$ cat config.mk
export PLATFORM = asap7
export DESIGN_NAME = bcd_time_counter
export DESIGN_NICKNAME = d
export VERILOG_FILES = /design/src/rtl/bcd_time_counter_pkg.sv /design/src/rtl/bcd_mod_counter.sv /design/src/rtl/bcd_time_counter.sv
export SDC_FILE = /design/constraint.sdc
export NUM_CORES = 1
export LEC_CHECK = 0
export BUFFER_PORTS_ARGS = -buffer_cell BUFx2_ASAP7_75t_R
export CAP_MARGIN = 15
export CORE_UTILIZATION = 61
export CORNER = TC
export DETAILED_ROUTE_END_ITERATION = 10
export PLACE_DENSITY = 0.82
export REMOVE_ABC_BUFFERS = 1
export SLEW_MARGIN = 20
export SYNTH_ARGS = -nofsm -noshare
export SYNTH_HDL_FRONTEND = slang
export SYNTH_SLANG_ARGS = --single-unit
$ cat constraint.sdc
# times in ps, capacitances in fF
create_clock -name CLK100MHZ -period 820 [get_ports CLK100MHZ]
set_input_delay 41 -clock CLK100MHZ [delete_from_list [all_inputs] [get_ports CLK100MHZ]]
set_output_delay 41 -clock CLK100MHZ [all_outputs]
set_load 1 [all_outputs]
$ cat src/rtl/bcd_time_counter_pkg.sv
// Shared definitions for the BCD time-of-day counter: digit type, roll-over limits
// and the 24h -> 12h display mapping.
package bcd_time_counter_pkg;

  typedef logic [3:0] bcd_t;

  localparam int unsigned SEC_MAX  = 59;
  localparam int unsigned MIN_MAX  = 59;
  localparam int unsigned HOUR_MAX = 23;

  // Maps an internal 00-23 BCD hour onto the 12-hour dial (0 -> 12, 13-23 -> 1-11).
  function automatic logic [7:0] hour_12h(input bcd_t tens, input bcd_t units);
    int unsigned h;
    h = 32'(tens) * 10 + 32'(units);
    if (h == 0) begin
      h = 12;
    end else if (h > 12) begin
      h = h - 12;
    end
    return {4'(h / 10), 4'(h % 10)};
  endfunction

endpackage

$ cat src/rtl/bcd_mod_counter.sv
// Two-digit BCD counter that rolls MAX -> 00; clr has priority over inc.
module bcd_mod_counter
  import bcd_time_counter_pkg::*;
#(
  parameter int unsigned MAX = 59
) (
  input  logic       clk,
  input  logic       rst_n,
  input  logic       inc,
  input  logic       clr,
  output logic [3:0] tens,
  output logic [3:0] units,
  output logic       carry
);

  localparam bcd_t MAX_TENS  = 4'(MAX / 10);
  localparam bcd_t MAX_UNITS = 4'(MAX % 10);

  logic at_max_c;

  assign at_max_c = (tens == MAX_TENS) && (units == MAX_UNITS);
  // Carry is combinational so the next stage advances on the same edge.
  assign carry    = inc && !clr && at_max_c;

  always_ff @(posedge clk or negedge rst_n) begin
    if (!rst_n) begin
      tens  <= '0;
      units <= '0;
    end else if (clr) begin
      tens  <= '0;
      units <= '0;
    end else if (inc) begin
      if (at_max_c) begin
        tens  <= '0;
        units <= '0;
      end else if (units == 4'd9) begin
        tens  <= tens + 4'd1;
        units <= '0;
      end else begin
        units <= units + 4'd1;
      end
    end
  end

endmodule

$ cat src/rtl/bcd_time_counter.sv
// BCD time-of-day counter: prescaler, second/minute/hour chain, set buttons with
// priority over the time advance, and 12/24-hour display mapping.
module bcd_time_counter
  import bcd_time_counter_pkg::*;
#(
  parameter int unsigned TICKS_PER_SEC = 100_000_000,
  parameter int unsigned PRESCALE_W    = $clog2(TICKS_PER_SEC)
) (
  input  logic       CLK100MHZ,
  input  logic       RESET_N,
  input  logic       run,
  input  logic       mode_24h,
  input  logic       inc_min,
  input  logic       inc_hour,
  output logic [3:0] hours2,
  output logic [3:0] hours1,
  output logic [3:0] mins2,
  output logic [3:0] mins1,
  output logic [3:0] secs2,
  output logic [3:0] secs1,
  output logic       pm,
  output logic       sec_tick,
  output logic       min_tick
);

  localparam logic [PRESCALE_W-1:0] PRESC_LAST = PRESCALE_W'(TICKS_PER_SEC - 1);

  logic [PRESCALE_W-1:0] presc_q;
  logic [PRESCALE_W-1:0] presc_d;
  logic                  tick_c;
  logic                  adv_c;
  logic                  sec_carry;
  logic                  min_carry;
  logic                  min_inc_c;
  logic                  hour_inc_c;
  logic                  hour_carry_unused;
  bcd_t                  hr_tens;
  bcd_t                  hr_units;
  logic [7:0]            hr12_c;

  // A set pulse in the same cycle as a tick suppresses that tick's advance.
  assign tick_c     = run && (presc_q == PRESC_LAST);
  assign adv_c      = tick_c && !(inc_min || inc_hour);
  assign min_inc_c  = sec_carry || inc_min;
  assign hour_inc_c = inc_hour || (min_carry && adv_c);

  always_comb begin
    presc_d = presc_q;
    if (inc_min) begin
      presc_d = '0;
    end else if (run) begin
      presc_d = tick_c ? '0 : presc_q + PRESCALE_W'(1);
    end
  end

  always_ff @(posedge CLK100MHZ or negedge RESET_N) begin
    if (!RESET_N) begin
      presc_q  <= '0;
      sec_tick <= 1'b0;
      min_tick <= 1'b0;
    end else begin
      presc_q  <= presc_d;
      sec_tick <= tick_c;
      min_tick <= sec_carry;
    end
  end

  bcd_mod_counter #(.MAX(SEC_MAX)) u_secs (
    .clk   (CLK100MHZ),
    .rst_n (RESET_N),
    .inc   (adv_c),
    .clr   (inc_min),
    .tens  (secs2),
    .units (secs1),
    .carry (sec_carry)
  );

  bcd_mod_counter #(.MAX(MIN_MAX)) u_mins (
    .clk   (CLK100MHZ),
    .rst_n (RESET_N),
    .inc   (min_inc_c),
    .clr   (1'b0),
    .tens  (mins2),
    .units (mins1),
    .carry (min_carry)
  );

  bcd_mod_counter #(.MAX(HOUR_MAX)) u_hours (
    .clk   (CLK100MHZ),
    .rst_n (RESET_N),
    .inc   (hour_inc_c),
    .clr   (1'b0),
    .tens  (hr_tens),
    .units (hr_units),
    .carry (hour_carry_unused)
  );

  assign hr12_c           = hour_12h(hr_tens, hr_units);
  assign {hours2, hours1} = mode_24h ? {hr_tens, hr_units} : hr12_c;
  assign pm               = (hr_tens == 4'd2) || ((hr_tens == 4'd1) && (hr_units >= 4'd2));

endmodule

After elaboration in Yosys (flattened, before gate mapping):

Index checks and enable logic that the tools add are counted.

* register bits after elaboration: 53
* bits of input ports: 6
* output and inout bits: 27
* word-level logic and storage cells: 79

* add/sub/neg operators: 9
* multiply operators: 1
* div/mod/pow operators: 2
* magnitude comparators: 2
* eq/ne operators: 9
* muxes and demuxes: 22
* reduce and logical (&&, ||, !) cells: 25

Operators by type and width (count)
* 2-to-1 mux 27 bit: 3
* 2-to-1 mux 32 bit: 2
* 2-to-1 mux 4 bit: 16
* divider 32 x 4 -> 32 bit, second input constant: 1
* zero test 32 bit: 1
* modulo 32 x 4 -> 32 bit, second input constant: 1
* adder 27 x 1 -> 27 bit, second input constant: 1
* == test 27 bit, second input constant: 1
* adder 4 x 1 -> 4 bit, second input constant: 6
* == test 4 bit, second input constant: 3
* logical AND 1 bit: 10
* subtractor 9 x 4 -> 10 bit, second input constant: 1
* adder 8 x 4 -> 9 bit: 1
* greater-than comparator 9 x 4 -> 1 bit, second input constant: 1
* == test 4 x 2 -> 1 bit, second input constant: 2
* == test 4 x 3 -> 1 bit, second input constant: 2
* 2-to-1 mux 8 bit: 1
* nonzero test 2 bit: 4
* multiplier 4 x 3 -> 7 bit, second input constant: 1
* AND reduction 2 bit: 3
* == test 4 x 1 -> 1 bit, second input constant: 1
* >= comparator 4 x 2 -> 1 bit, second input constant: 1
* logical OR 1 bit: 4
* nonzero test 3 bit: 1
* zero test 1 bit: 2

Longest topological paths before layout:

Gate-level depths: netlist of the first run.

* depth after elaboration: 10
* mapped depth: 18
* gate-level depth less buffers: 13

Cells and area by module:

A second synthesis of the first run with hierarchy kept.

* cell total of the unflattened synthesis: 453
* area total of the unflattened synthesis: 60.084 µm²

By module, submodules not included
* bcd_time_counter: instances 1, cells each 292, area each 38.010 µm², seq. area each 10.993 µm²
* bcd_mod_counter (u_mins ...): instances 2, cells each 54, area each 7.334 µm², seq. area each 3.033 µm²
* bcd_mod_counter (u_hours): instances 1, cells each 53, area each 7.407 µm², seq. area each 3.033 µm²

Worst setup path before layout of the first run:

Ideal clock, no wire load.

* kind: register to output
* from: reg u_hours.tens[0]
* to: out hours1[3]
* arrival: 604.2 ps
* data required time: 779.0 ps
* slack: 174.8 ps
* stages on the path, launching flop included: 17
* buffers on the path: 4
* cells stage by stage: DFFASRHQNx1 BUFx3 BUFx2 NOR2x1 FAx1 FAx1 NAND2x1 AO21x1 NAND2x1 AO32x1 BUFx3 OA211x2 AO21x1 BUFx6f AND2x2 AO221x1 AO221x1

* longest elaborated chain between the ends: 7
* elaborated cells on any way between the ends: 9
* those cells by class: add/sub (2); mul (1); div (1); order compare (1); mux (3); reduce/logical (1)

Ends and longest elaborated chain
* start, declared: line bcd_mod_counter.sv:11 `output logic [3:0] tens,`
* start signal, assigned: line bcd_mod_counter.sv:37 `tens <= tens + 4'd1;`
* multiplier 4 x 3 -> 7 bit (*): line bcd_time_counter_pkg.sv:14 `h = 32'(tens) * 10 + 32'(units);`
* adder 8 x 4 -> 9 bit (*): line bcd_time_counter_pkg.sv:14
* subtractor 9 x 4 -> 10 bit / greater-than comparator 9 x 4 -> 1 bit (equally long branches): line bcd_time_counter_pkg.sv:18, bcd_time_counter_pkg.sv:17
* 2-to-1 mux 32 bit: line bcd_time_counter_pkg.sv:17 `end else if (h > 12) begin`
* 2-to-1 mux 32 bit (*): line bcd_time_counter_pkg.sv:15 `if (h == 0) begin`
* modulo 32 x 4 -> 32 bit (*): line bcd_time_counter_pkg.sv:20 `return {4'(h / 10), 4'(h % 10)};`
* 2-to-1 mux 8 bit (*): line bcd_time_counter.sv:99 `assign {hours2, hours1} = mode_24h ? {hr_tens, hr_units} : hr12_c;`
* end, declared: line bcd_time_counter.sv:16 `output logic [3:0] hours1,`

Mark *: on every way between the ends. The rest lies on a longest branch, timed or not.

Worst setup path in the final report of the first run:

* from: reg u_hours.tens[1]
* to: out hours1[3]

The elaborated chain is that of the path after synthesis.

==> out/summary.txt, run 1 <==
Post-Synthesis Cell Area - 57.3 sq um
Synth area leaders - DFFASRHQNx1 35%, OR3x1 6.0%, XNOR2x2 5.3%
Synth top cells by count - 53 x DFFASRHQNx1, 40 x INVx1, 39 x OR3x1
Final hold vios - 0
Share of cells above drive strength 1 - 27.6%
CP bufs+invs - 2
CP Depth - 14
Number of I/O pins - 33
Synth Instances - 426
Drc violations - 0
Top-count cell post-synth - DFFASRHQNx1
Overall Global Routing Usage - 8.56%
Worst path cell trace - INVx1 > FAx1 > FAx1 > XOR2x2 > AO21x1 > NAND2x2 > OR3x1 > AO32x1 > OA211x2 > AO21x1 > AND2x2 > AO221x1 > AO221x1 > BUFx2
Cts bufs inserted - 5
Detailed-route wire length per cell - 1.62 microns
CP peak stage delay - 111 ps
Asr flop ratio synth - 100%
Uppermost routed layer - M5
Core area - 91.3 sq um
Skew final - 7.94 ps
Achievable Freq - 1300 MHz
Crit-path leading delay family - compound AO/OA/AOI/OAI gates
Number of fill cells - 459
Crit path launch type - register
Most area-hungry cell type in the Yosys netlist - DFFASRHQNx1
M3 wire length - 474 microns
Post-CTS Setup Bufs - 0
Placer Congestion - 0.563
Synthesized flop and latch total - 53
Die ar. - 137 sq um
Status - complete, no violations
Warnings from Yosys - 1
TNS Setup - 0 ps
Worst-margin pin slew - 149 ps
Post-DRT Antenna Nets - 0
Final Max Tran Viols - 0
Post-synth cell types - 38
DP Area - 62.5 sq um
Final setup viols - 0
Via-per-instance ratio - 7.17
Die width - 11.7 microns
CP Capture Type - output port
Wire length on M4 - 91 microns
Final net count - 514
Synth top area share - 35.1%
Initial Util - 62.7%
Prevailing post-synth register cell - DFFASRHQNx1
Drt initial violations - 71
Gr ovfl total - 0
CTS resizes - 0
Worst hold path class - in -> reg
M2 wire length - 353 microns
RSZ-0062 raised after global routing - no
CTS root buffer - BUFx2
Global-route wire length before repair - 1620 microns
Vias in the first global route - 3,782
Worst Path Max Fanout - 16
Routed Wire Length - 937 microns
Min Tclk post-route - 770 ps
Largest net degree at the start of global routing - 54
Area Overhead vs Synth - 12.2%
Crit Path Class - reg -> out
Tcrit/Tclk final - 93.9%
CP max stage cell - DFFASRHQNx1
Diodes inserted - 0
Design area - 64.3 sq um
Worst path arrival time - 729 ps
Clock-pin slew on the worst setup and hold paths - 51 ps
DP Wirelength - 708 microns
Row cnt - 35
CTS Buffer Depth - 2
TritonCTS clock tree - built
Worst-skew pair later-pin latency - 60 ps
Port bufs - 32
Via count - 4,135
Rel. slew slack - 53.3%
Sink count of the clock tree - 53
Worst hold slack - 3.57 ps
Die extent in y - 11.7 microns
DR pass1 iterations - 4
Max capacitance violation total - 0
R2R cell count - 9
Syn Area/Cell - 0.135 sq um
Hold depth - 2
Register area share after synthesis - 35.1%
WP data required - 779 ps
CTS H-Tree Depth - 2
==> through the flow <==
stage	cells	util [%]	setup WS (ps)
finish	577	70.4	49.8
global route	577	70.4	17.8
CTS	572	69.5	49.9
detailed placement	564	68.5	124
global placement	564	68.5	137
floorplan	459	-	91.9
==> repair_timing <==
action	4_1_cts	5_1_grt
hold buffers	0	3
hold endpoints to repair	0	10
endpoints found under the setup margin	0	0
==> layout make-up <==
cell class                 instances  area, sq um  share of cell area [%]
inverter                          40         1.75                    2.72
timing repair buffer              40         3.40                    5.28
clock inverter                     2        0.423                   0.657
tie                               53         2.32                    3.60
sequential                        53         20.1                    31.2
clock buffer                       6        0.539                   0.839
tap                               70         2.04                    3.17
multi-input combinational        313         33.8                    52.5
==> cells in the final DEF (no fill, tap or decap), types with 18 or more instances in the layout <==
| cell type | synthesis | layout |
|---|---|---|
| NOR2x1 | 18 | 18 |
| AO21x1 | 21 | 21 |
| BUFx2 | 9 | 40 |
| OR3x1 | 39 | 39 |
| NAND2x1 | 19 | 19 |
| AND2x2 | 25 | 25 |
| INVx1 | 40 | 40 |
| DFFASRHQNx1 | 53 | 53 |
| OAI21x1 | 22 | 22 |
| AND3x1 | 30 | 30 |
| XNOR2x2 | 19 | 19 |
| TIEHIx1 | 1 | 53 |
==> worst reg2reg max path, stage delays in order, from the launching register on <==
cell,delay [ps]
DFFASRHQNx1,88
OR4x1,50
OR3x1,36
OR4x1,49
OR4x1,57
OR4x1,56
OR3x1,48
OR3x1,39
XOR2x2,36
AND2x2,19
==> worst paths after layout <==
path                                       from              end  slack, ps
min in group asynchronous               RESET_N   u_mins.tens[1]         18
worst min register to register      presc_q[17]      presc_q[17]         63
max in group asynchronous               RESET_N  u_hours.tens[2]        739
worst max register to register       presc_q[3]      presc_q[24]        329
worst min-delay path                    inc_min   u_secs.tens[2]          4
worst max-delay path            u_hours.tens[1]        hours1[3]         50
==> registers in the layout, indices dropped and copies added (netlist names) <==
signal / count
u_hours.tens: 4
u_secs.units: 4
u_hours.units: 4
u_mins.units: 4
min_tick: 1
u_secs.tens: 4
u_mins.tens: 4
sec_tick: 1
presc_q: 27
==> logic make-up (layout without fill, tap and decap cells) <==
logic type | after synthesis | count (layout) | synth area share [%]
flip-flops | 53 | 53 | 35.1
AO/OA/AOI/OAI | 100 | 100 | 20.4
other | 1 | 53 | 0.0763
buffers and inverters | 59 | 88 | 5.98
XOR/XNOR | 28 | 28 | 7.84
adder cells (fa/ha/maj) | 3 | 3 | 0.941
AND/OR/NAND/NOR | 182 | 182 | 29.7
==> layer usage <==
layer	up-vias	global-route usage [%]
M5	0	1.70
M6	0	0
M4	26	1.94
M2	2293	20.3
M1	1605	-
M3	211	17.7
M7	-	0
Power of run 1 is left out: the tool's default activity adds up to more than one toggle a clock period on the data nets, which glitch-free logic cannot reach.
==> inputs of run 2 (changes only) <==
Settings changed: CORE_ASPECT_RATIO set to 1.75.
==> run 2 against run 1 <==
Effect of this change: sequential share of layout area increased by 0.16 points; global-route usage increased by 0.76 points; routed wire length increased by 11%; critical endpoint unchanged.
==> out/summary.txt, run 2 (synthesized netlist as in run 1, its figures left out) <==
Finished Core Util - 69.2%
Die ar. - 138 sq um
Worst hold path class - in -> reg
Post-CTS Setup Bufs - 0
CP peak stage delay - 106 ps
Final setup viols - 0
Drt initial violations - 56
Number of fill cells - 528
CTS H-Tree Depth - 2
Die width - 9.33 microns
Achievable Freq - 1300 MHz
Max capacitance violation total - 0
Port bufs - 32
Crit Path Class - reg -> out
Row cnt - 47
Final net count - 509
Hold depth - 2
Gr ovfl total - 0
Sink count of the clock tree - 53
Area Overhead vs Synth - 11.6%
RSZ-0062 raised after global routing - no
Min-delay src - inc_min
M3 wire length - 654 microns
Rel. slew slack - 27.9%
Worst-skew pair later-pin latency - 59 ps
R2R setup slack - 329 ps
CTS root buffer - BUFx4
Number of I/O pins - 33
Core area - 92.5 sq um
Number of flip-flops in the largest register - 27
CTS resizes - 0
DP Wirelength - 822 microns
DR pass1 iterations - 4
Worst-margin pin slew - 231 ps
Status - complete, no violations
Final Max Tran Viols - 0
Routed Wire Length - 1040 microns
Reg-to-reg critical path endpoint - presc_q[24]
Commonest cells after routing, fill and taps aside - 53 x DFFASRHQNx1, 53 x TIEHIx1, 40 x INVx1
Die extent in y - 14.8 microns
CTS Buffer Depth - 2
Min Tclk post-route - 770 ps
Wire length on M4 - 63 microns
CP max stage cell - DFFASRHQNx1
Tcrit/Tclk final - 93.9%
Initial Util - 62.0%
Diodes inserted - 0
Worst hold slack - 7.43 ps
Vias in the first global route - 3,972
Via-per-instance ratio - 6.98
Hold Path End - u_secs.tens[2]
Cts bufs inserted - 5
M2 wire length - 290 microns
Global-route wire length before repair - 1720 microns
CP bufs+invs - 2
R2r startpoint - presc_q[3]
Via count - 4,161
Detailed-route wire length per cell - 1.74 microns
Worst path arrival time - 729 ps
Worst path cell trace - INVx1 > FAx1 > FAx1 > XOR2x2 > AO21x1 > NAND2x2 > OR3x1 > AO32x1 > OA211x2 > AO21x1 > AND2x2 > AO221x1 > AO221x1 > BUFx2
WP data required - 779 ps
Crit-path leading delay family - compound AO/OA/AOI/OAI gates
Placer Congestion - 0.585
Crit path launch type - register
Worst Path Max Fanout - 16
Largest net degree at the start of global routing - 54
Overall Global Routing Usage - 9.32%
TritonCTS clock tree - built
R2R cell count - 9
TNS Setup - 0 ps
Clock-pin slew on the worst setup and hold paths - 27 ps
Share of cells above drive strength 1 - 26.9%
Skew final - 4.51 ps
CP Capture Type - output port
Hold_buf cts - 0
Post-DRT Antenna Nets - 0
Final hold vios - 0
Drc violations - 0
Reg with most FFs - presc_q
## run 2: cell count changes in the layout (fill, tap and decap cells not counted)
cell          before  now
BUFx16f            1    0
BUFx4              0    5
BUFx8              1    0
BUFx12f            1    0
CKINVDCx6p67       1    0
INVx3              1    0
BUFx2             40   35
## run 2: cell type report
class	count	area, sq um	share of cell area (%)
repair buffers	35	2.60	4.06
multi-input cells	313	33.8	52.8
inverters	40	1.75	2.73
clock buffers	8	0.729	1.14
tie cells	53	2.32	3.62
well taps	94	2.74	4.28
flip-flops and latches	53	20.1	31.4
## run 2: how the worst max path moves through the flow
stage	from	slack, ps	to	depth (start not counted)
after floorplan	u_hours.tens[0]	92	hours1[3]	12
after CTS	u_hours.tens[1]	53	hours1[3]	14
after global routing	u_hours.tens[1]	27	hours1[3]	14
after global placement	u_hours.tens[1]	134	hours1[3]	14
after detailed placement	u_hours.tens[1]	121	hours1[3]	14
final	u_hours.tens[1]	50	hours1[3]	14
## run 2: layer usage
metal  part of all wire (%)  track usage, %  vias to the layer above
M1                        -               -                     1595
M2                       28            15.2                     2310
M3                       63            24.9                      220
M4                      6.1            1.42                       36
M5                      2.7            2.48                        0
M6                        0               0                        0
M7                        0               0                        -
## run 2: metrics by stage
step / cells / area (sq um) / setup slack, ps
2_1_floorplan: 459 / 57.9 / 91.9
3_3_place_gp: 588 / 63.2 / 134
3_5_place_dp: 588 / 63.2 / 121
4_1_cts: 596 / 64.0 / 53.2
5_1_grt: 596 / 64.0 / 26.9
6_report: 596 / 64.0 / 50.0
Power of run 2 is left out for the same reason.
